The PDK used here is ASAP7 with modified .lib files: the timing, capacitance and power values were changed, while the .lef, .gds and wire RC files are unchanged. All results below are for the modified .lib, and differ from what the original PDK gives.

===== config.mk =====
export PLATFORM = asap7
export DESIGN_NAME = vga_ctrl
export DESIGN_NICKNAME = d
export VERILOG_FILES = /design/src/rtl/vga_pkg.sv /design/src/rtl/vga_sync_cnt.sv /design/src/rtl/vga_ctrl.sv
export SDC_FILE = /design/constraint.sdc
export NUM_CORES = 1
export LEC_CHECK = 0
export BUFFER_PORTS_ARGS = -buffer_cell BUFx3_ASAP7_75t_R
export CAP_MARGIN = 20
export CORE_ASPECT_RATIO = 0.8
export CORE_MARGIN = 3
export CORE_UTILIZATION = 50
export CORNER = TC
export CTS_CLUSTER_DIAMETER = 25
export DETAILED_ROUTE_END_ITERATION = 12
export GPL_ROUTABILITY_DRIVEN = 0
export PLACE_DENSITY = 0.77
export SETUP_SLACK_MARGIN = 10.0
export SLEW_MARGIN = 20
export SYNTH_ARGS = -nofsm -noshare
export SYNTH_HDL_FRONTEND = slang
export SYNTH_SLANG_ARGS = --single-unit
export TC_NLDM_LIB_FILES = /design/modified/asap7sc7p5t_AO_RVT_TT_nldm_211120.lib /design/modified/asap7sc7p5t_INVBUF_RVT_TT_nldm_220122.lib /design/modified/asap7sc7p5t_OA_RVT_TT_nldm_211120.lib /design/modified/asap7sc7p5t_SIMPLE_RVT_TT_nldm_211120.lib /design/modified/asap7sc7p5t_SEQ_RVT_TT_nldm_220123.lib

===== constraint.sdc =====
# times in ps, capacitances in fF
create_clock -name vga_clk -period 415 [get_ports vga_clk]
set_input_delay 124.5 -clock vga_clk [delete_from_list [all_inputs] [get_ports vga_clk]]
set_output_delay 124.5 -clock vga_clk [all_outputs]
set_load 0.5 [all_outputs]

===== src/rtl/vga_pkg.sv =====
// vga_pkg: 640x480@60 timing constants, RGB888 colours and the test-bar lookup.
package vga_pkg;

  localparam int unsigned COORD_W = 10;

  localparam int unsigned VGA_H_SYNC  = 96;
  localparam int unsigned VGA_H_BACK  = 48;
  localparam int unsigned VGA_H_VALID = 640;
  localparam int unsigned VGA_H_TOTAL = 800;
  localparam int unsigned VGA_V_SYNC  = 2;
  localparam int unsigned VGA_V_BACK  = 33;
  localparam int unsigned VGA_V_VALID = 480;
  localparam int unsigned VGA_V_TOTAL = 525;

  typedef logic [23:0] rgb888_t;

  localparam rgb888_t RGB_WHITE   = 24'hFFFFFF;
  localparam rgb888_t RGB_YELLOW  = 24'hFFFF00;
  localparam rgb888_t RGB_CYAN    = 24'h00FFFF;
  localparam rgb888_t RGB_GREEN   = 24'h00FF00;
  localparam rgb888_t RGB_MAGENTA = 24'hFF00FF;
  localparam rgb888_t RGB_RED     = 24'hFF0000;
  localparam rgb888_t RGB_BLUE    = 24'h0000FF;
  localparam rgb888_t RGB_BLACK   = 24'h000000;

  // Eight 80-pixel bars: x/80 == (x>>4)/5, so compare x>>4 against multiples of 5.
  function automatic rgb888_t bar_colour(input logic [COORD_W-1:0] x);
    logic [5:0] q;
    q = 6'(x >> 4);
    if      (q < 6'd5)  return RGB_WHITE;
    else if (q < 6'd10) return RGB_YELLOW;
    else if (q < 6'd15) return RGB_CYAN;
    else if (q < 6'd20) return RGB_GREEN;
    else if (q < 6'd25) return RGB_MAGENTA;
    else if (q < 6'd30) return RGB_RED;
    else if (q < 6'd35) return RGB_BLUE;
    else                return RGB_BLACK;
  endfunction

endpackage


===== src/rtl/vga_sync_cnt.sv =====
// vga_sync_cnt: wrapping position counter with sync-pulse and active-window decode.
module vga_sync_cnt
  import vga_pkg::*;
#(
  parameter int unsigned TOTAL    = VGA_H_TOTAL,
  parameter int unsigned SYNC     = VGA_H_SYNC,
  parameter int unsigned START    = VGA_H_SYNC + VGA_H_BACK,
  parameter int unsigned VALID    = VGA_H_VALID,
  parameter logic        SYNC_POL = 1'b0
) (
  input  logic               clk,
  input  logic               rst_n,
  input  logic               en,
  output logic [COORD_W-1:0] cnt,
  output logic               sync_c,
  output logic               act_c
);

  localparam logic [COORD_W-1:0] LAST    = COORD_W'(TOTAL - 1);
  localparam logic [COORD_W-1:0] SYNC_W  = COORD_W'(SYNC);
  localparam logic [COORD_W-1:0] START_W = COORD_W'(START);
  localparam logic [COORD_W-1:0] END_W   = COORD_W'(START + VALID);

  // Count 0..TOTAL-1 while enabled, wrapping to 0.
  always_ff @(posedge clk or negedge rst_n) begin
    if (!rst_n)
      cnt <= '0;
    else if (en)
      cnt <= (cnt == LAST) ? '0 : cnt + COORD_W'(1);
  end

  assign sync_c = (cnt < SYNC_W) ? SYNC_POL : ~SYNC_POL;
  assign act_c  = (cnt >= START_W) && (cnt < END_W);

endmodule


===== src/rtl/vga_ctrl.sv =====
// vga_ctrl: 640x480@60 timing generator, one-ahead pixel requester and output register.
// Optional build macro VGA_TEST_PATTERN_EN adds pattern_en and an eight-bar test pattern.
module vga_ctrl
  import vga_pkg::*;
#(
  parameter int unsigned H_SYNC   = VGA_H_SYNC,
  parameter int unsigned H_BACK   = VGA_H_BACK,
  parameter int unsigned H_VALID  = VGA_H_VALID,
  parameter int unsigned H_TOTAL  = VGA_H_TOTAL,
  parameter int unsigned V_SYNC   = VGA_V_SYNC,
  parameter int unsigned V_BACK   = VGA_V_BACK,
  parameter int unsigned V_VALID  = VGA_V_VALID,
  parameter int unsigned V_TOTAL  = VGA_V_TOTAL,
  parameter logic        SYNC_POL = 1'b0
) (
  input  logic               vga_clk,
  input  logic               rst_n,
  input  rgb888_t            pos_data,
`ifdef VGA_TEST_PATTERN_EN
  input  logic               pattern_en,
`endif
  output logic [COORD_W-1:0] pos_x,
  output logic [COORD_W-1:0] pos_y,
  output logic               pix_req,
  output logic               hsync,
  output logic               vsync,
  output logic               vga_de,
  output rgb888_t            rgb,
  output logic               frame_start
);

  localparam int unsigned H_START = H_SYNC + H_BACK;
  localparam int unsigned V_START = V_SYNC + V_BACK;

  localparam logic [COORD_W-1:0] H_LAST    = COORD_W'(H_TOTAL - 1);
  localparam logic [COORD_W-1:0] H_REQ_LO  = COORD_W'(H_START - 1);
  localparam logic [COORD_W-1:0] H_REQ_HI  = COORD_W'(H_START + H_VALID - 1);
  localparam logic [COORD_W-1:0] H_START_W = COORD_W'(H_START);
  localparam logic [COORD_W-1:0] V_START_W = COORD_W'(V_START);

  logic [COORD_W-1:0] cnt_h;
  logic [COORD_W-1:0] cnt_v;
  logic               h_sync_c;
  logic               v_sync_c;
  logic               h_act_c;
  logic               v_act_c;
  logic               h_wrap_c;
  logic               h_req_c;
  logic               act_c;
  rgb888_t            pix_colour_c;

  assign h_wrap_c = (cnt_h == H_LAST);

  vga_sync_cnt #(
    .TOTAL    (H_TOTAL),
    .SYNC     (H_SYNC),
    .START    (H_START),
    .VALID    (H_VALID),
    .SYNC_POL (SYNC_POL)
  ) u_h_cnt (
    .clk    (vga_clk),
    .rst_n  (rst_n),
    .en     (1'b1),
    .cnt    (cnt_h),
    .sync_c (h_sync_c),
    .act_c  (h_act_c)
  );

  vga_sync_cnt #(
    .TOTAL    (V_TOTAL),
    .SYNC     (V_SYNC),
    .START    (V_START),
    .VALID    (V_VALID),
    .SYNC_POL (SYNC_POL)
  ) u_v_cnt (
    .clk    (vga_clk),
    .rst_n  (rst_n),
    .en     (h_wrap_c),
    .cnt    (cnt_v),
    .sync_c (v_sync_c),
    .act_c  (v_act_c)
  );

  // Requests lead the active window by one clock to cover the picture stage register.
  assign h_req_c = (cnt_h >= H_REQ_LO) && (cnt_h < H_REQ_HI);
  assign pix_req = h_req_c && v_act_c;
  assign pos_x   = pix_req ? cnt_h - H_REQ_LO  : '0;
  assign pos_y   = pix_req ? cnt_v - V_START_W : '0;
  assign act_c   = h_act_c && v_act_c;

  // Colour for the current pixel: returned data or test bars, black in blanking.
  always_comb begin
    pix_colour_c = '0;
    if (act_c) begin
      pix_colour_c = pos_data;
`ifdef VGA_TEST_PATTERN_EN
      if (pattern_en)
        pix_colour_c = bar_colour(cnt_h - H_START_W);
`endif
    end
  end

  // Output stage: sync, DE and colour all lag the counters by one clock.
  always_ff @(posedge vga_clk or negedge rst_n) begin
    if (!rst_n) begin
      hsync       <= ~SYNC_POL;
      vsync       <= ~SYNC_POL;
      vga_de      <= 1'b0;
      rgb         <= '0;
      frame_start <= 1'b0;
    end else begin
      hsync       <= h_sync_c;
      vsync       <= v_sync_c;
      vga_de      <= act_c;
      rgb         <= pix_colour_c;
      frame_start <= (cnt_h == '0) && (cnt_v == '0);
    end
  end

endmodule

===== asap7_excerpts/config.mk =====
# Some lines of asap7/config.mk
# The design's config.mk overrides what is set with ?=.
export DONT_USE_CELLS          = *x1p*_ASAP7* *xp*_ASAP7*
export DONT_USE_CELLS          += SDF* ICG*
export IO_PLACER_H             ?= M4
export IO_PLACER_V             ?= M5
export PLACE_DENSITY ?= 0.60
export MIN_ROUTING_LAYER       ?= M2
export MIN_CLK_ROUTING_LAYER   ?= M4
export MAX_ROUTING_LAYER       ?= M7

===== asap7_excerpts/tech.lef =====
# Some lines of asap7/lef/asap7_tech_1x_201209.lef
LAYER M2
  TYPE ROUTING ;
  DIRECTION HORIZONTAL ;
  WIDTH 0.018 ;
  PITCH 0.045 0.036 ;
END M2
LAYER M3
  TYPE ROUTING ;
  DIRECTION VERTICAL ;
  PITCH 0.036 ;
  WIDTH 0.018 ;
END M3
LAYER M4
  TYPE ROUTING ;
  DIRECTION HORIZONTAL ;
  PITCH 0.048 ;
  WIDTH 0.024 ;
END M4
LAYER M5
  TYPE ROUTING ;
  DIRECTION VERTICAL ;
  PITCH 0.048 ;
  WIDTH 0.024 ;
END M5
LAYER M6
  TYPE ROUTING ;
  DIRECTION HORIZONTAL ;
  PITCH 0.064 ;
  WIDTH 0.032 ;
END M6
LAYER M7
  TYPE ROUTING ;
  DIRECTION VERTICAL ;
  PITCH 0.064 ;
  WIDTH 0.032 ;
  TYPE ROUTING ;
  DIRECTION VERTICAL ;
END M7
# Some lines of asap7/lef/asap7sc7p5t_28_R_1x_220121a.lef
SITE asap7sc7p5t
  CLASS CORE ;
  SIZE 0.054 BY 0.270 ;
END asap7sc7p5t

===== asap7_excerpts/setRC.tcl =====
# Some lines of asap7/setRC.tcl
# kohm/um and fF/um, for estimates until the routed wires are extracted.
set_layer_rc -layer M2 -resistance 4.62311E-02 -capacitance 1.84542E-01
set_layer_rc -layer M3 -resistance 3.63251E-02 -capacitance 1.53955E-01
set_layer_rc -layer M4 -resistance 2.03083E-02 -capacitance 1.89434E-01
set_layer_rc -layer M5 -resistance 1.93005E-02 -capacitance 1.71593E-01
set_layer_rc -layer M6 -resistance 1.18619E-02 -capacitance 1.76146E-01
set_layer_rc -layer M7 -resistance 1.25311E-02 -capacitance 1.47030E-01
set_wire_rc -signal -resistance 3.23151E-02 -capacitance 1.73323E-01
set_wire_rc -clock -resistance 5.13971E-02 -capacitance 1.44549E-01

===== asap7_excerpts/modified/cells.lib =====
/* Modified .lib (not the original ASAP7 values) */
/* An excerpt, not the whole library; the values are the modified ones that the flow read. Cells:
   for some kinds of gate, the type with the most total area after synthesis of the first run. Some
   cells of the worst setup path after layout of the first run are included. Delay tables are given
   for some arcs of that path, cut to the rows and columns near its slews and loads. Where several
   tables fit an arc's edges, the slowest sets its delay; tables that set no delay on this path are
   left out. The other tables are samples, cut to their first index points. All files have the units
   and conditions of the first. Other cells, attributes and tables are omitted. */
/* /design/modified/asap7sc7p5t_AO_RVT_TT_nldm_211120.lib (modified) */
library (asap7sc7p5t_AO_RVT_TT_nldm_211120) {
  delay_model : table_lookup;
  capacitive_load_unit (1,ff);
  leakage_power_unit : "1pW";
  time_unit : "1ps";
  voltage_unit : "1V";
  input_threshold_pct_fall : 50;
  input_threshold_pct_rise : 50;
  nom_voltage : 0.7;
  output_threshold_pct_fall : 50;
  output_threshold_pct_rise : 50;
  slew_lower_threshold_pct_fall : 10;
  slew_lower_threshold_pct_rise : 10;
  slew_upper_threshold_pct_fall : 90;
  slew_upper_threshold_pct_rise : 90;
  lu_table_template (delay_template_7x7_x1) {
    variable_1 : input_net_transition;
    variable_2 : total_output_net_capacitance;
  }
  cell (AOI211x1_ASAP7_75t_R) {
    area : 0.17496;
    leakage_power () {
      value : 83.5781;
    }
    pin (Y) {
      direction : output;
      function : "(!A1 * !B * !C) + (!A2 * !B * !C)";
      timing () {
        related_pin : "C";
        timing_sense : negative_unate;
        timing_type : combinational;
        when : "(!A1 * A2 * !B)";
        cell_fall (delay_template_7x7_x1) {
          index_1 ("10, 20, 40");
          index_2 ("1.44, 2.88");
          values ( \
            "15.8637, 22.4209", \
            "20.4609, 27.1648", \
            "27.1998, 35.9226" \
          );
        }
      }
    }
    pin (A1) {
      direction : input;
      capacitance : 0.804925;
    }
    pin (A2) {
      direction : input;
      capacitance : 0.886957;
    }
    pin (B) {
      direction : input;
      capacitance : 0.863059;
    }
    pin (C) {
      direction : input;
      capacitance : 0.944906;
    }
  }
}
/* /design/modified/asap7sc7p5t_INVBUF_RVT_TT_nldm_220122.lib (modified) */
library (asap7sc7p5t_INVBUF_RVT_TT_nldm_211120) {
  lu_table_template (delay_template_7x7_x1) {
    variable_1 : input_net_transition;
    variable_2 : total_output_net_capacitance;
  }
  power_lut_template (power_template_7x7_x1) {
    variable_1 : input_transition_time;
    variable_2 : total_output_net_capacitance;
  }
  cell (BUFx2_ASAP7_75t_R) {
    area : 0.0729;
    leakage_power () {
      value : 111.869;
    }
    pin (Y) {
      direction : output;
      function : "A";
    }
    pin (A) {
      direction : input;
      capacitance : 0.550307;
    }
  }
  cell (BUFx3_ASAP7_75t_R) {
    area : 0.08748;
    pin (Y) {
      direction : output;
      function : "A";
      timing () {
        related_pin : "A";
        timing_sense : positive_unate;
        timing_type : combinational;
        cell_fall (delay_template_7x7_x1) {
          index_1 ("10, 20");
          index_2 ("1.44, 2.88");
          values ( \
            "13.383, 15.0135", \
            "16.0764, 17.6926" \
          );
        }
      }
    }
    pin (A) {
      direction : input;
      capacitance : 0.648478;
    }
  }
  cell (BUFx6f_ASAP7_75t_R) {
    area : 0.1458;
    pin (Y) {
      direction : output;
      function : "A";
      timing () {
        related_pin : "A";
        timing_sense : positive_unate;
        timing_type : combinational;
        cell_fall (delay_template_7x7_x1) {
          index_1 ("10, 20");
          index_2 ("11.52, 23.04");
          values ( \
            "17.3036, 22.2103", \
            "19.8901, 24.7851" \
          );
        }
      }
    }
    pin (A) {
      direction : input;
      capacitance : 1.23896;
    }
  }
  cell (INVx1_ASAP7_75t_R) {
    area : 0.04374;
    leakage_power () {
      value : 59.3442;
    }
    pin (Y) {
      direction : output;
      function : "!A";
      timing () {
        related_pin : "A";
        timing_sense : negative_unate;
        timing_type : combinational;
        cell_rise (delay_template_7x7_x1) {
          index_1 ("5, 10, 20");
          index_2 ("0.72, 1.44");
          values ( \
            "6.97622, 9.93966", \
            "8.78635, 11.7321", \
            "11.7091, 15.4213" \
          );
        }
      }
      internal_power () {
        related_pin : "A";
        rise_power (power_template_7x7_x1) {
          index_1 ("5, 10");
          index_2 ("0.72, 1.44");
          values ( \
            "0.0729456, 0.0748542", \
            "0.0697422, 0.0715428" \
          );
        }
      }
    }
    pin (A) {
      direction : input;
      capacitance : 0.477345;
    }
  }
}
/* /design/modified/asap7sc7p5t_OA_RVT_TT_nldm_211120.lib (modified) */
library (asap7sc7p5t_OA_RVT_TT_nldm_211120) {
  lu_table_template (delay_template_7x7_x1) {
    variable_1 : input_net_transition;
    variable_2 : total_output_net_capacitance;
  }
  cell (OA21x2_ASAP7_75t_R) {
    area : 0.10206;
    leakage_power () {
      value : 222.278;
    }
    pin (Y) {
      direction : output;
      function : "(A1 * B) + (A2 * B)";
      timing () {
        related_pin : "B";
        timing_sense : positive_unate;
        timing_type : combinational;
        when : "(A1 * !A2)";
        cell_fall (delay_template_7x7_x1) {
          index_1 ("10, 20");
          index_2 ("1.44, 2.88, 5.76");
          values ( \
            "24.8844, 28.8544, 35.7074", \
            "29.669, 33.6389, 40.5187" \
          );
        }
      }
    }
    pin (A1) {
      direction : input;
      capacitance : 0.42156;
    }
    pin (A2) {
      direction : input;
      capacitance : 0.444517;
    }
    pin (B) {
      direction : input;
      capacitance : 0.435217;
    }
  }
  cell (OA221x2_ASAP7_75t_R) {
    area : 0.23328;
    pin (Y) {
      direction : output;
      function : "(A1 * B1 * C) + (A1 * B2 * C) + (A2 * B1 * C) + (A2 * B2 * C)";
      timing () {
        related_pin : "A1";
        timing_sense : positive_unate;
        timing_type : combinational;
        when : "(!A2 * B1 * B2 * C)";
        cell_fall (delay_template_7x7_x1) {
          index_1 ("20, 40, 80");
          index_2 ("1.44, 2.88");
          values ( \
            "52.8703, 58.0545", \
            "59.6812, 64.8476", \
            "72.0424, 77.3966" \
          );
        }
      }
    }
    pin (A1) {
      direction : input;
      capacitance : 0.658201;
    }
    pin (A2) {
      direction : input;
      capacitance : 0.705361;
    }
    pin (B1) {
      direction : input;
      capacitance : 0.644171;
    }
    pin (B2) {
      direction : input;
      capacitance : 0.693542;
    }
    pin (C) {
      direction : input;
      capacitance : 0.682574;
    }
  }
}
/* /design/modified/asap7sc7p5t_SIMPLE_RVT_TT_nldm_211120.lib (modified) */
library (asap7sc7p5t_SIMPLE_RVT_TT_nldm_211120) {
  lu_table_template (delay_template_7x7_x1) {
    variable_1 : input_net_transition;
    variable_2 : total_output_net_capacitance;
  }
  power_lut_template (power_template_7x7_x1) {
    variable_1 : input_transition_time;
    variable_2 : total_output_net_capacitance;
  }
  cell (AND2x2_ASAP7_75t_R) {
    area : 0.08748;
    leakage_power () {
      value : 197.718;
    }
    pin (Y) {
      direction : output;
      function : "(A * B)";
      internal_power () {
        related_pin : "B";
        rise_power (power_template_7x7_x1) {
          index_1 ("5, 10");
          index_2 ("1.44, 2.88");
          values ( \
            "0.113813, 0.118966", \
            "0.111615, 0.116711" \
          );
        }
      }
    }
    pin (A) {
      direction : input;
      capacitance : 0.483326;
    }
    pin (B) {
      direction : input;
      capacitance : 0.526322;
    }
  }
  cell (AND4x2_ASAP7_75t_R) {
    area : 0.11664;
    pin (Y) {
      direction : output;
      function : "(A * B * C * D)";
      timing () {
        related_pin : "C";
        timing_sense : positive_unate;
        timing_type : combinational;
        cell_rise (delay_template_7x7_x1) {
          index_1 ("10, 20, 40");
          index_2 ("2.88, 5.76");
          values ( \
            "44.8928, 53.2608", \
            "46.8989, 55.2864", \
            "50.7231, 59.0439" \
          );
        }
      }
    }
    pin (A) {
      direction : input;
      capacitance : 0.594102;
    }
    pin (B) {
      direction : input;
      capacitance : 0.551155;
    }
    pin (C) {
      direction : input;
      capacitance : 0.548683;
    }
    pin (D) {
      direction : input;
      capacitance : 0.565816;
    }
  }
  cell (NAND3x1_ASAP7_75t_R) {
    area : 0.16038;
    leakage_power () {
      value : 83.0601;
    }
    pin (Y) {
      direction : output;
      function : "(!A) + (!B) + (!C)";
      timing () {
        related_pin : "A";
        timing_sense : negative_unate;
        timing_type : combinational;
        cell_rise (delay_template_7x7_x1) {
          index_1 ("5, 10, 20");
          index_2 ("0.72, 1.44, 2.88");
          values ( \
            "7.19255, 9.55488, 13.9602", \
            "8.40514, 10.781, 15.1983", \
            "10.8878, 13.3509, 17.7035" \
          );
        }
      }
    }
    pin (A) {
      direction : input;
      capacitance : 1.11248;
    }
    pin (B) {
      direction : input;
      capacitance : 1.08388;
    }
    pin (C) {
      direction : input;
      capacitance : 1.03888;
    }
  }
  cell (NOR2x1_ASAP7_75t_R) {
    area : 0.08748;
    leakage_power () {
      value : 55.8027;
    }
    pin (Y) {
      direction : output;
      function : "(!A * !B)";
      timing () {
        related_pin : "A";
        timing_sense : negative_unate;
        timing_type : combinational;
        cell_rise (delay_template_7x7_x1) {
          index_1 ("5, 10");
          index_2 ("0.72, 1.44");
          values ( \
            "7.02708, 9.15136", \
            "8.16553, 10.3066" \
          );
        }
      }
    }
    pin (A) {
      direction : input;
      capacitance : 0.741006;
    }
    pin (B) {
      direction : input;
      capacitance : 0.752713;
    }
  }
  cell (OR3x1_ASAP7_75t_R) {
    area : 0.08748;
    leakage_power () {
      value : 126.447;
    }
    pin (Y) {
      direction : output;
      function : "(A) + (B) + (C)";
      timing () {
        related_pin : "A";
        timing_sense : positive_unate;
        timing_type : combinational;
        cell_rise (delay_template_7x7_x1) {
          index_1 ("5, 10");
          index_2 ("0.72, 1.44, 2.88");
          values ( \
            "15.0343, 18.4924, 25.0642", \
            "16.9279, 20.3794, 26.9616" \
          );
        }
      }
    }
    pin (A) {
      direction : input;
      capacitance : 0.65066;
    }
    pin (B) {
      direction : input;
      capacitance : 0.608368;
    }
    pin (C) {
      direction : input;
      capacitance : 0.608683;
    }
  }
  cell (TIEHIx1_ASAP7_75t_R) {
    area : 0.04374;
    leakage_power () {
      value : 0.745308;
    }
    pin (H) {
      direction : output;
      function : "1";
    }
  }
  cell (XNOR2x2_ASAP7_75t_R) {
    area : 0.16038;
    leakage_power () {
      value : 210.518;
    }
    pin (Y) {
      direction : output;
      function : "(A * B) + (!A * !B)";
      timing () {
        related_pin : "A";
        timing_sense : positive_unate;
        timing_type : combinational;
        when : "B";
        cell_rise (delay_template_7x7_x1) {
          index_1 ("5, 10, 20");
          index_2 ("1.44, 2.88, 5.76");
          values ( \
            "17.205, 20.1086, 25.0949", \
            "18.1121, 21.0153, 26.0027", \
            "19.8784, 22.772, 27.7408" \
          );
        }
      }
    }
    pin (A) {
      direction : input;
      capacitance : 0.700312;
    }
    pin (B) {
      direction : input;
      capacitance : 0.677051;
    }
  }
}
/* /design/modified/asap7sc7p5t_SEQ_RVT_TT_nldm_220123.lib (modified) */
library (asap7sc7p5t_SEQ_RVT_TT_nldm_220123) {
  lu_table_template (delay_template_7x7) {
    variable_1 : input_net_transition;
    variable_2 : total_output_net_capacitance;
  }
  power_lut_template (passive_power_template_7x1) {
    variable_1 : input_transition_time;
  }
  cell (DFFASRHQNx1_ASAP7_75t_R) {
    area : 0.37908;
    leakage_power () {
      value : 412.634;
    }
    pin (QN) {
      direction : output;
      function : "IQN";
      timing () {
        related_pin : "CLK";
        timing_sense : non_unate;
        timing_type : rising_edge;
        cell_rise (delay_template_7x7) {
          index_1 ("20, 40, 80");
          index_2 ("1.44, 2.88");
          values ( \
            "51.1017, 58.1779", \
            "55.7191, 62.8044", \
            "62.2782, 69.3635" \
          );
        }
      }
    }
    pin (CLK) {
      direction : input;
      capacitance : 0.444383;
      internal_power () {
        when : "(!D * !RESETN * !SETN * !QN)";
        rise_power (passive_power_template_7x1) {
          index_1 ("5, 10, 20");
          values ( \
            "0.170889, 0.169029, 0.165906" \
          );
        }
      }
    }
    pin (D) {
      direction : input;
      capacitance : 0.539212;
    }
    pin (RESETN) {
      direction : input;
      capacitance : 0.710198;
    }
    pin (SETN) {
      direction : input;
      capacitance : 1.03627;
    }
    ff (IQN,IQNN) {
      clear : "!SETN";
      clocked_on : "CLK";
      next_state : "!D";
      preset : "!RESETN";
    }
  }
}

The following results are with the modified .lib, not the original.
Word level (Yosys, flattened, before mapping)
Index checks and enable logic that the tools add are counted.
Widths: inputs -> output; s select.
- flip-flop bits (word level): 48
- input port bits: 26
- logic and storage cells: 36
- add/sub/neg operators: 4
- $lt $le $gt $ge: 8
- equality and inequality tests: 2
- multiplexer cells: 7
- reductions and logical operators: 8
- operators with widths (operator ; number):
    $mux 10 ; 4
    $lt 10x10->1 const B ; 3
    $mux 24 ; 1
    $add 10x1->10 const B ; 2
    $eq 10x10->1 const B ; 2
    $ge 10x8->1 const B ; 2
    $logic_not 10->1 ; 2
    $ge 10x6->1 const B ; 1
    $lt 10x2->1 const B ; 1
    $lt 10x7->1 const B ; 1
    $sub 10x6->10 const B ; 1
    $sub 10x8->10 const B ; 1
    $logic_and 1x1->1 ; 6
    $mux 1 ; 2

Depth between registers and ports, before layout
Gate-level depths: netlist of the first run.
- word-level depth: 4
- gate-level depth with buffers: 7

Cells and area by module
Synthesis of the first run repeated with hierarchy kept, for this count alone.
- cell total of the unflattened synthesis: 286
- area total of the unflattened synthesis: 39.891 um^2
- modules (own cells, without submodules) (module ; instances ; cells an instance ; area an instance (um^2) ; sequential area each (um^2)):
    vga_ctrl ; 1 ; 160 ; 22.657 ; 10.614
    vga_sync_cnt (u_h_cnt) ; 1 ; 66 ; 8.821 ; 3.791
    vga_sync_cnt (u_v_cnt) ; 1 ; 60 ; 8.413 ; 3.791

Least setup slack after synthesis of the first run
No wires, ideal clock.
- path kind: register to output
- start point: reg u_v_cnt.cnt[2]
- end point: out pos_y[2]
- arrival: 281.9 ps
- required time: 290.5 ps
- setup slack: 8.6 ps
- stages on the path, launching flop included: 7
- buffers on the path: 2
- path through: DFFASRHQNx1 -> OA211x2 -> BUFx2 -> AND4x1 -> OA221x2 -> BUFx2 -> AND2x2
- word-level cells in the longest chain between the ends: 4
- elaborated cells between the ends (all ways): 6
- those cells by class: add/sub (1); order compare (2); mux (1); reduce/logical (2)
- ends and longest elaborated chain (item ; RTL line ; source):
    start, declared ; vga_sync_cnt.sv:14 ; output logic [COORD_W-1:0] cnt,
    start signal, assigned ; vga_sync_cnt.sv:29 ; cnt <= (cnt == LAST) ? '0 : cnt + COORD_W'(1);
    $ge 10x6->1 / $lt 10x10->1 (equally long branches) ; vga_sync_cnt.sv:33 ; assign act_c = (cnt >= START_W) && (cnt < END_W);
    $logic_and 1x1->1 * ; vga_sync_cnt.sv:33 ;
    $logic_and 1x1->1 * ; vga_ctrl.sv:86 ; assign pix_req = h_req_c && v_act_c;
    net pix_req ; vga_ctrl.sv:24 ; output logic pix_req,
    $mux 10 * ; vga_ctrl.sv:88 ; assign pos_y = pix_req ? cnt_v - V_START_W : '0;
    end, declared ; vga_ctrl.sv:23 ; output logic [COORD_W-1:0] pos_y,
Mark *: on every way through the listed nets, which the timed path passes. The rest lies on a longest branch.

Final worst setup path of the first run
- start point: reg u_v_cnt.cnt[7]
- end point: out pos_y[3]
- word-level cells in the longest chain between the ends: 4
- elaborated cells between the ends (all ways): 5
- those cells by class: order compare (2); mux (1); reduce/logical (2)
- ends and longest elaborated chain (item ; RTL line):
    $ge 10x6->1 / $lt 10x10->1 (equally long branches) ; vga_sync_cnt.sv:33
    $logic_and 1x1->1 * ; vga_sync_cnt.sv:33
    $logic_and 1x1->1 * ; vga_ctrl.sv:86
    $mux 10 * ; vga_ctrl.sv:88
Mark *: on every way between the ends. The rest lies on a longest branch, timed or not.

Cells and area after synthesis of the first run, for the excerpt's cell types
- instances and area (library cell ; number ; area of all instances (um^2)):
    DFFASRHQNx1 ; 48 ; 18.196
    AND2x2 ; 44 ; 3.849
    INVx1 ; 35 ; 1.531
    XNOR2x2 ; 9 ; 1.443
    BUFx2 ; 19 ; 1.385
    OA21x2 ; 7 ; 0.714
    NOR2x1 ; 7 ; 0.612
    OR3x1 ; 7 ; 0.612
    AOI211x1 ; 3 ; 0.525
    OA221x2 ; 2 ; 0.467
    NAND3x1 ; 2 ; 0.321
    BUFx3 ; 2 ; 0.175
    BUFx6f ; 1 ; 0.146
    TIEHIx1 ; 1 ; 0.044
    types not in the excerpt (18) ; 59 ; 6.648
    all cells ; 246 ; 36.669

Worst setup path after layout of the first run, arc by arc
With extracted wires. A load is pins plus wire; the timer also models wire resistance, so a delay can differ from the table's value at that load.
- path kind: register to output
- launch clock arrival: 40.7 ps
- arc by arc (library cell ; pins ; edge in and out ; input wire delay (ps) ; input transition (ps) ; fanout ; load (fF) ; cell delay (ps) ; arrival at the output (ps)):
    DFFASRHQNx1 ; CLK->QN ; rise->rise ; 0.0 ; 30.6 ; 3 ; 2.35 ; 57.9 ; 98.6
    AND4x2 ; C->Y ; rise->rise ; 0.3 ; 29.2 ; 4 ; 3.58 ; 50.5 ; 149.4
    AOI211x1 ; C->Y ; rise->fall ; 0.4 ; 29.3 ; 2 ; 2.11 ; 27.0 ; 176.8
    OA221x2 ; A1->Y ; fall->fall ; 0.4 ; 52.0 ; 1 ; 1.51 ; 63.6 ; 240.8
    BUFx6f ; A->Y ; fall->fall ; 0.1 ; 18.8 ; 19 ; 11.60 ; 18.8 ; 259.7
    OA21x2 ; B->Y ; fall->fall ; 2.0 ; 15.2 ; 1 ; 0.79 ; 25.6 ; 287.3
    BUFx3 ; A->Y ; fall->fall ; 0.1 ; 11.9 ; 1 ; 0.95 ; 13.3 ; 300.7
- arrival: 300.9 ps
- required time: 290.5 ps
- setup slack: -10.4 ps

The following results are with the modified .lib, not the original.
==> metrics.txt, run 1 <==
signal arrival time at the worst endpoint=301 ps; Max Cap Viol=0; first-pass GRT wire length=1240 µm; WL M2=between 200 and 250 µm; WL final=832 µm; DRT antenna net count=0; Die Width=~16 µm; Slew @ Worst Pin=112 ps; ant diodes=0; CP Launch Type=flip-flop; Pleak=49.8 nW; Cell Count, Final, Fillers Out=433; share of cells above drive strength 1=50.1%; crit path max fanout=19; RSZ-0062 raised after global routing=true; Hold/Removal Path Class=reg2reg; core area=69.3 µm²; hpwl dp=a little under 700 µm; gr usage total=4.63%; die area=about 210 µm²; fmax=2350 MHz; Worst-path clk slew=around 31 ps; routed length per instance=1.92 µm; Setup crit start=u_v_cnt.cnt[7]; DR vias=2559; Syn Area/Cell=0.149 µm²; vias in the first global route=2400; H-Tree Depth=2; Slew Viols, Final=0; # fillers=402; Worst-Skew Late Latency=41 ps; HP Start=u_h_cnt.cnt[0]; DR WL M3=about 420 µm; I/O pin total=75; power density cells=2360 nW/µm²; # DRC=0; IO buf count=73; final hold viol count=0; violated checks=setup timing; routed vias/inst=5.91; Netlist cell types=32; launching point of the worst reg2reg path=u_h_cnt.cnt[2]; hold_ws=54.5 ps; fin worst setup slack=-10.4 ps; Worst IR Drop VDD=1.27 mV; FP Rows=27; Period Utilization, post-route=103%; Initial Util=between 50% and 60%; clock root buffer=BUFx2; CTS buffer count=5; outcome=finished, violations left; Setup CP Type=reg2out; Layout Skew=4.15 ps; worst slack, placed=-1.67 ps; Yosys reg bits=between 40 and 50; synthesis-to-finish area growth=31.3%; Seq/Total Area, Yosys=49.6%; fin nets=slightly above 400; Post-Syn Area=around 37 µm²; fin crit period=around 430 ps; CTS tree=built; largest net degree at the start of global routing=49; Gate Count Post-Synth=246; Max Buffers Root-to-Sink=2; CTS sink cnt=48; total gr overflow=0; Data required, critical path=291 ps; relative slew slack=64.9%; drt pass-1 iters=2; Cells after DPL=416; 1st-iter DRT viols=37; M4 WL=77 µm; critical path endpoint category=output pin; die height=approximately 14 µm; yosys synthesis warning count=1; Final setup viols=18
[sequential cells by signal (all words and copies together) (netlist names)]
name	cells
frame_start	1
hsync	1
rgb	24
u_h_cnt.cnt	10
u_v_cnt.cnt	10
vga_de	1
vsync	1
[final timing paths]
| check | end | slack [ps] | cells after the start |
|---|---|---|---|
| worst max-delay path | pos_y[3] | -10 | 6 |
| worst min-delay path | u_h_cnt.cnt[0] | 54 | 1 |
| worst max register to register | u_v_cnt.cnt[9] | 91 | 7 |
| worst min register to register | u_h_cnt.cnt[0] | 54 | 1 |
| max in group asynchronous | vsync | 276 | 1 |
| min in group asynchronous | rgb[16] | 92 | 1 |
[layer usage]
layer / part of all wire [%] / track usage [%] / up-vias
M7: 0 / 0 / -
M4: 9.3 / 2.15 / 75
M3: 50 / 9.87 / 147
M5: 11 / 2.84 / 2
M6: 0 / 0 / 0
M2: 29 / 7.74 / 1342
M1: - / - / 993
[Yosys cell counts]
cell / instances / share of area [%]
BUFx2: 19 / 3.8
TIEHIx1: 1 / 0.12
XNOR2x2: 9 / 3.9
OA221x2: 2 / 1.3
XOR2x2: 8 / 3.5
OR4x2: 1 / 0.32
AND3x1: 7 / 1.7
AND5x1: 1 / 0.32
AND2x2: 44 / 10
OR4x1: 2 / 0.56
OA211x2: 4 / 1.3
OR5x2: 1 / 0.36
AO22x1: 1 / 0.36
OR2x2: 5 / 1.2
NAND2x1: 3 / 0.72
INVx1: 35 / 4.2
AOI211x1: 3 / 1.4
AND4x1: 6 / 1.7
NAND3x1: 2 / 0.87
OR3x1: 7 / 1.7
NOR2x1: 7 / 1.7
OAI21x1: 5 / 1.6
OR5x1: 5 / 1.6
BUFx3: 2 / 0.48
OA21x2: 7 / 1.9
NOR3x1: 1 / 0.44
AO21x1: 4 / 0.95
AOI221x1: 1 / 0.56
DFFASRHQNx1: 48 / 50
TIELOx1: 1 / 0.12
BUFx6f: 1 / 0.40
AOI21x1: 3 / 0.95
[layout make-up]
cell class / instances / area, µm² / share of cell area [%]
tie: 49 / 2.14 / 4.45
inverter: 35 / 1.53 / 3.18
clock inverter: 2 / 0.204 / 0.424
sequential: 48 / 18.2 / 37.8
tap: 54 / 1.57 / 3.27
timing repair buffer: 100 / 8.81 / 18.3
multi-input combinational: 139 / 15.2 / 31.5
clock buffer: 6 / 0.539 / 1.12
[layout by cell type, fill, tap and decap left out, drive strengths merged, types with 2 or more instances in the layout]
| cell type | Yosys | layout |
|---|---|---|
| OR3 | 7 | 7 |
| AND2 | 44 | 44 |
| INV | 35 | 37 |
| AO21 | 4 | 4 |
| AOI211 | 3 | 3 |
| NAND3 | 2 | 2 |
| AOI21 | 3 | 3 |
| OA211 | 4 | 4 |
| TIEHI | 1 | 48 |
| OA221 | 2 | 2 |
| XNOR2 | 9 | 9 |
| AND3 | 7 | 7 |
| OA21 | 7 | 7 |
| OR2 | 5 | 5 |
| NAND2 | 3 | 3 |
| BUF | 22 | 106 |
| OR5 | 6 | 6 |
| OAI21 | 5 | 5 |
| NOR2 | 7 | 7 |
| AND4 | 6 | 6 |
| XOR2 | 8 | 8 |
| DFFASRHQN | 48 | 48 |
| OR4 | 3 | 3 |
[power breakdown]
| group | internal, mW | switching [mW] | total, mW | leakage [nW] |
|---|---|---|---|---|
| registers | 0.0484 | 0 | 0.0484 | 9.93 |
| clock network | 0.0128 | 0.0436 | 0.0564 | 0.772 |
| logic | 0.00240 | 0.00634 | 0.00878 | 39.1 |
[repair_timing]
action                     4_1_cts  5_1_grt
pin swaps                        3        5
setup buffers                    4        5
hold buffers                     0        0
gates resized for setup          0        1
setup endpoints to repair       20       20
[worst max-delay path: stages, from the launching register on]
cell	delay (ps)
DFFASRHQNx1	58
AND4x2	51
AOI211x1	27
OA221x2	64
BUFx6f	19
OA21x2	26
BUFx3	13
[cell families (layout without fill, tap and decap cells)]
kind of cell	after synthesis	after routing	share of synthesized area, %
flip-flops	48	48	49.6
AND/OR/NAND/NOR	92	92	23.5
other	2	49	0.239
buffers and inverters	57	143	8.83
XOR/XNOR	17	17	7.44
AO/OA/AOI/OAI	30	30	10.3
[per-stage QoR]
stage                     TNS, ps  power, mW  utilization [%]  area (µm²)
after floorplan                 0     0.0533                -        38.7
final                        -133      0.114             69.5        48.2
after global placement          0     0.0588             67.2        46.6
after detailed placement    -5.52     0.0589             67.2        46.6
after CTS                    -146      0.115             68.9        47.7
after global routing         -300      0.119             69.5        48.2
(Power assumes the default switching activity.)
==> run 2, diff against run 1 <==
Clock period 415 ps to 405 ps, I/O delays scaled along.
The following results are with the modified .lib, not the original.
==> run 2 against run 1 <==
The flow still finishes with violations (setup timing). Sequential share of layout area decreased by 0.51 points. Worst hold slack improved by 3.5 ps. Via count increased by 0.59%. Count of clock-buffer cells in the layout unchanged. Combinational power increased by 2%. Global-route usage about the same.
==> metrics.txt, run 2 (synthesized netlist as in run 1, its figures left out) <==
first-pass GRT wire length=1260 µm; DR vias=around 2600; fin nets=410; CTS buffer count=5; Max Buffers Root-to-Sink=2; total negative slack=-280 ps; CTS tree=built; relative slew slack=between 60 and 70%; Flop pwr share=42.4%; ant diodes=0; H-Tree Depth=2; clock network power share=49.9%; Initial Util=52.9%; synthesis-to-finish area growth=33.1%; Max Cap Viol=0; CP Launch Type=flip-flop; routed length per instance=~1.9 µm; clock root buffer=BUFx2; Reg with most FFs=rgb; share of cells above drive strength 1=51.2%; CP bufs+invs=2; 1st-iter DRT viols=48; Regs by FF count=rgb x24, u_h_cnt.cnt x10, u_v_cnt.cnt x10; hold_buf cts=0; CP cell instances=OA211x2 > AND4x1 > OA221x2 > BUFx6f > OA21x2 > BUFx3; largest net degree at the start of global routing=49; combinational power share=between 7 and 8%; Worst-Skew Late Latency=42 ps; fin crit period=424 ps; Pleak=51.3 nW; final hold viol count=0; outcome=finished, violations left; Final setup viols=18; hpwl dp=a little under 700 µm; die height=13.7 µm; CP max-delay cell=OA211x2; signal arrival time at the worst endpoint=302 ps; Layout Skew=5.65 ps; fmax=2360 MHz; Setup crit start=u_v_cnt.cnt[3]; launching point of the worst reg2reg path=u_h_cnt.cnt[4]; Data required, critical path=around 280 ps; Worst R2R End=u_v_cnt.cnt[9]; Period Utilization, post-route=105%; Slew @ Worst Pin=108 ps; Pwr Total=around 120 µW; Setup CP Type=reg2out; Hold/Removal Path Class=reg2reg; FP Rows=27; switching share of power=44.2%; vias in the first global route=about 2500; violated checks=setup timing; Die Width=15.6 µm; die area=approximately 210 µm²; fin worst setup slack=-18.8 ps; Worst-path clk slew=about 34 ps; Slew Viols, Final=0; critical path endpoint category=output pin; WL final=836 µm; RSZ-0062 raised after global routing=true; # DRC=0; routed vias/inst=about 5.9; Worst IR Drop VDD=1.49 mV; most frequent cells in the layout=105 x BUFx3, 48 x DFFASRHQNx1, 48 x TIEHIx1, 42 x AND2x2, 35 x INVx1; commonest non-fill, non-tap cell in the layout=BUFx3; drt pass-1 iters=2; Worst Hold Depth=1; max reg flops=24; gr usage total=4.65%; CP top delay family=compound AO/OA/AOI/OAI gates; CTS sink cnt=48; power density cells=2400 nW/µm²; Internal=65.3 µW; core area=69.3 µm²; IO buf count=73; Setup crit end=pos_y[6]; crit path max fanout=15; DRT antenna net count=0; slack of the worst reg-to-reg path=around 73 ps; Worst R2R Path Depth=7; I/O pin total=75; Worst path max stage delay=63 ps; switching power=51.7 µW; total gr overflow=0; Levels on crit path=6
[run 2: cell count changes in the layout (fill, tap and decap cells not counted)]
cell	delta
INVx4	-1
AND2x4	+2
AND3x1	-1
AND2x2	-2
BUFx3	+6
INVx5	+2
INVx6	-1
AND3x2	+1
[run 2: worst register-to-register path, delay by kind of cell (launching register included)]
| family | cells | stage delay, ps |
|---|---|---|
| DFF | 1 | 59 |
| buffers and inverters | 3 | 60 |
| and+or+nand+nor | 3 | 147 |
| AOI/OAI and AO/OA | 1 | 59 |
[run 2: area by class of cell]
| cell class | instances | area [µm²] |
|---|---|---|
| sequential | 48 | 18.2 |
| multi-input combinational | 139 | 15.3 |
| clock buffer | 6 | 0.539 |
| tie | 49 | 2.14 |
| clock inverter | 2 | 0.204 |
| fill | 388 | 20.5 |
| tap | 54 | 1.57 |
| timing repair buffer | 106 | 9.33 |
| inverter | 35 | 1.53 |
[run 2: what timing repair did]
item,CTS,global route
pin swaps,8,4
setup buffers,10,2
gates resized for setup,3,1
setup endpoints to repair,20,20
[run 2: power groups by stage]
| stage | combinational, mW | clock (mW) | sequential [mW] |
|---|---|---|---|
| floorplan | 0.00313 | 0 | 0.0515 |
| global placement | 0.00882 | 0 | 0.0514 |
| detailed placement | 0.00890 | 0 | 0.0514 |
| CTS | 0.00890 | 0.0589 | 0.0496 |
| global route | 0.00994 | 0.0630 | 0.0496 |
| finish | 0.00897 | 0.0585 | 0.0496 |
[run 2: worst min path at each step]
stage | slack [ps] | start | to
final | 58 | u_h_cnt.cnt[0] | u_h_cnt.cnt[0]
after global routing | 58 | u_h_cnt.cnt[0] | u_h_cnt.cnt[0]
after CTS | 57 | u_h_cnt.cnt[0] | u_h_cnt.cnt[0]
after detailed placement | 58 | u_h_cnt.cnt[0] | u_h_cnt.cnt[0]
after global placement | 58 | u_h_cnt.cnt[0] | u_h_cnt.cnt[0]
after floorplan | 50 | u_h_cnt.cnt[0] | u_h_cnt.cnt[0]
[run 2: layer usage]
metal / track usage (%) / routed length [µm] / part of all wire (%)
M2: 7.57 / 234 / 28
M5: 3.09 / 101 / 12
M6: 0 / 0 / 0
M4: 1.98 / 78 / 9.3
M7: 0 / 0 / 0
M3: 10.1 / 420 / 50
[run 2: metrics by stage]
step	setup WS [ps]	hold WS (ps)	util [%]	cell area, µm²	std cells
finish	-18.8	58.0	70.5	48.8	439
global route	-28.3	58.5	70.5	48.8	439
CTS	-14.8	56.7	70.2	48.6	437
detailed placement	20.3	58.1	67.7	46.9	419
global placement	26.4	58.0	67.7	46.9	419
floorplan	11.6	50.0	-	38.8	293
==> run 3, diff against run 2 <==
Settings changed: CORE_UTILIZATION 50 to 49, PLACE_DENSITY 0.77 to 0.78, SKIP_LAST_GASP set to 1.
Clock period 405 ps to 370 ps, I/O delays scaled along.
The following results are with the modified .lib, not the original.
==> run 3 against run 2 <==
The run still ends with setup timing unresolved. Clock power fell by 4.4%. Critical path depth did not move. Clock skew fell by 0.98 ps. Global-route usage rose by 0.058 points. Setup slack got worse by 14 ps. Core utilization fell by 1.6 points. Sequential power rose by 9.7%. Power rose by 2.7%.
==> metrics.txt, run 3 (synthesized netlist as in run 1, its figures left out) <==
outcome=finished, violations left; violated checks=setup timing; Period Utilization, post-route=109%; total gr overflow=0; Worst R2R Path Depth=7; Worst Hold Depth=1; CTS tree=built; DR WL M3=between 400 and 500 µm; synthesis-to-finish area growth=31.5%; hold_buf cts=0; Reg with most FFs=rgb; Layout Skew=4.67 ps; gr usage total=4.71%; fin worst setup slack=-32.9 ps; CTS buffer count=5; clock root buffer=BUFx2; relative slew slack=65.9%; WL final=826 µm; FP Rows=27; Cells after DPL=~420; most frequent cells in the layout=102 x BUFx3, 48 x DFFASRHQNx1, 48 x TIEHIx1, 44 x AND2x2, 36 x INVx1; ant diodes=0; Worst R2R End=u_v_cnt.cnt[9]; die area=215 µm²; Worst-path clk slew=31 ps; # DRC=0; IO buf count=73; fmax=around 2500 MHz; core area=roughly 70 µm²; CTS sink cnt=48; Final setup viols=20; Worst-Skew Late Latency=41 ps; drt pass-1 iters=6; hpwl dp=691 µm; Initial Util=52.3%; total negative slack=-570 ps; HP Start=u_h_cnt.cnt[6]; final hold viol count=0; Post-CTS Resized=0; Regs by FF count=rgb x24, u_h_cnt.cnt x10, u_v_cnt.cnt x10; Slew Viols, Final=0; power density cells=2490 nW/µm²; crit path max fanout=19; Die Width=15.7 µm; CP Launch Type=flip-flop; die height=about 14 µm; vias in the first global route=2485; 1st-iter DRT viols=35; Max Cap Viol=0; first-pass GRT wire length=approximately 1300 µm; max reg flops=24; critical path endpoint category=output pin; I/O pin total=75; commonest non-fill, non-tap cell in the layout=BUFx3; Slew @ Worst Pin=109 ps; Cell Count, Final, Fillers Out=about 440; Max Buffers Root-to-Sink=2; launching point of the worst reg2reg path=u_h_cnt.cnt[2]; DRT antenna net count=0; M4 WL=92 µm; RSZ-0062 raised after global routing=true; fin crit period=403 ps; signal arrival time at the worst endpoint=between 200 and 300 ps; DR vias=2586; fin nets=407; H-Tree Depth=2; share of cells above drive strength 1=50.0%; Worst IR Drop VDD=roughly 1.2 mV; WL M2=225 µm; Data required, critical path=259 ps; Setup CP Type=reg2out; slack of the worst reg-to-reg path=roughly 53 ps; routed vias/inst=5.93; routed length per instance=1.89 µm; largest net degree at the start of global routing=49; end of the worst hold path=hsync; Hold/Removal Path Class=reg2reg; Pleak=50.0 nW
==> run 3: per-layer routing <==
layer  GRT usage (%)  share of wire [%]
M6                 0                  0
M4              2.40                 11
M7                 0                  0
M3              10.0                 52
M5              2.83                9.8
M2              7.70                 27
==> run 3: where the power goes <==
| part | internal, mW | switching (mW) |
|---|---|---|
| clock network | 0.00930 | 0.0466 |
| logic | 0.00270 | 0.00718 |
| registers | 0.0544 | 0 |
| total | 0.0663 | 0.0538 |
==> run 3: layout make-up <==
cell class | count | area (µm²)
fill | 389 | 21.8
sequential | 48 | 18.2
multi-input combinational | 139 | 15.1
timing repair buffer | 103 | 9.07
tie | 49 | 2.14
tap | 54 | 1.57
inverter | 35 | 1.53
clock buffer | 5 | 0.365
clock inverter | 3 | 0.204
==> run 3: critical path, stage by stage, from the launching register on <==
cell and delay, ps:
DFFASRHQNx1 53, OA211x2 61, AND4x1 26, OA221x2 52, BUFx6f 19, OA21x2 25
BUFx3 13
==> run 3: how the worst max path moves through the flow <==
stage | start | endpoint | slack, ps | cells past startpoint
2_1_floorplan | u_v_cnt.cnt[2] | pos_y[6] | -12 | 6
3_3_place_gp | u_v_cnt.cnt[3] | pos_y[6] | 20 | 6
6_report | u_v_cnt.cnt[2] | pos_x[5] | -33 | 6
3_5_place_dp | u_v_cnt.cnt[3] | pos_x[5] | 15 | 6
4_1_cts | u_v_cnt.cnt[2] | pos_x[5] | -33 | 6
5_1_grt | u_v_cnt.cnt[2] | pos_x[5] | -45 | 6
==> run 3: what timing repair did <==
item,4_1_cts,5_1_grt
cloned,0,0
pin swaps,0,1
setup buffers,2,2
endpoints found under the setup margin,20,20
==> run 3: stage by stage <==
stage | power (mW) | utilization (%) | hold WS, ps | cell area, µm² | setup slack [ps]
3_5_place_dp | 0.0661 | 67.5 | 55.5 | 47.3 | 14.8
5_1_grt | 0.127 | 68.8 | 63.2 | 48.2 | -45.0
3_3_place_gp | 0.0660 | 67.5 | 54.6 | 47.3 | 20.0
2_1_floorplan | 0.0597 | - | 50.2 | 38.8 | -12.4
6_report | 0.120 | 68.8 | 57.8 | 48.2 | -32.9
4_1_cts | 0.121 | 68.6 | 54.3 | 48.1 | -33.2
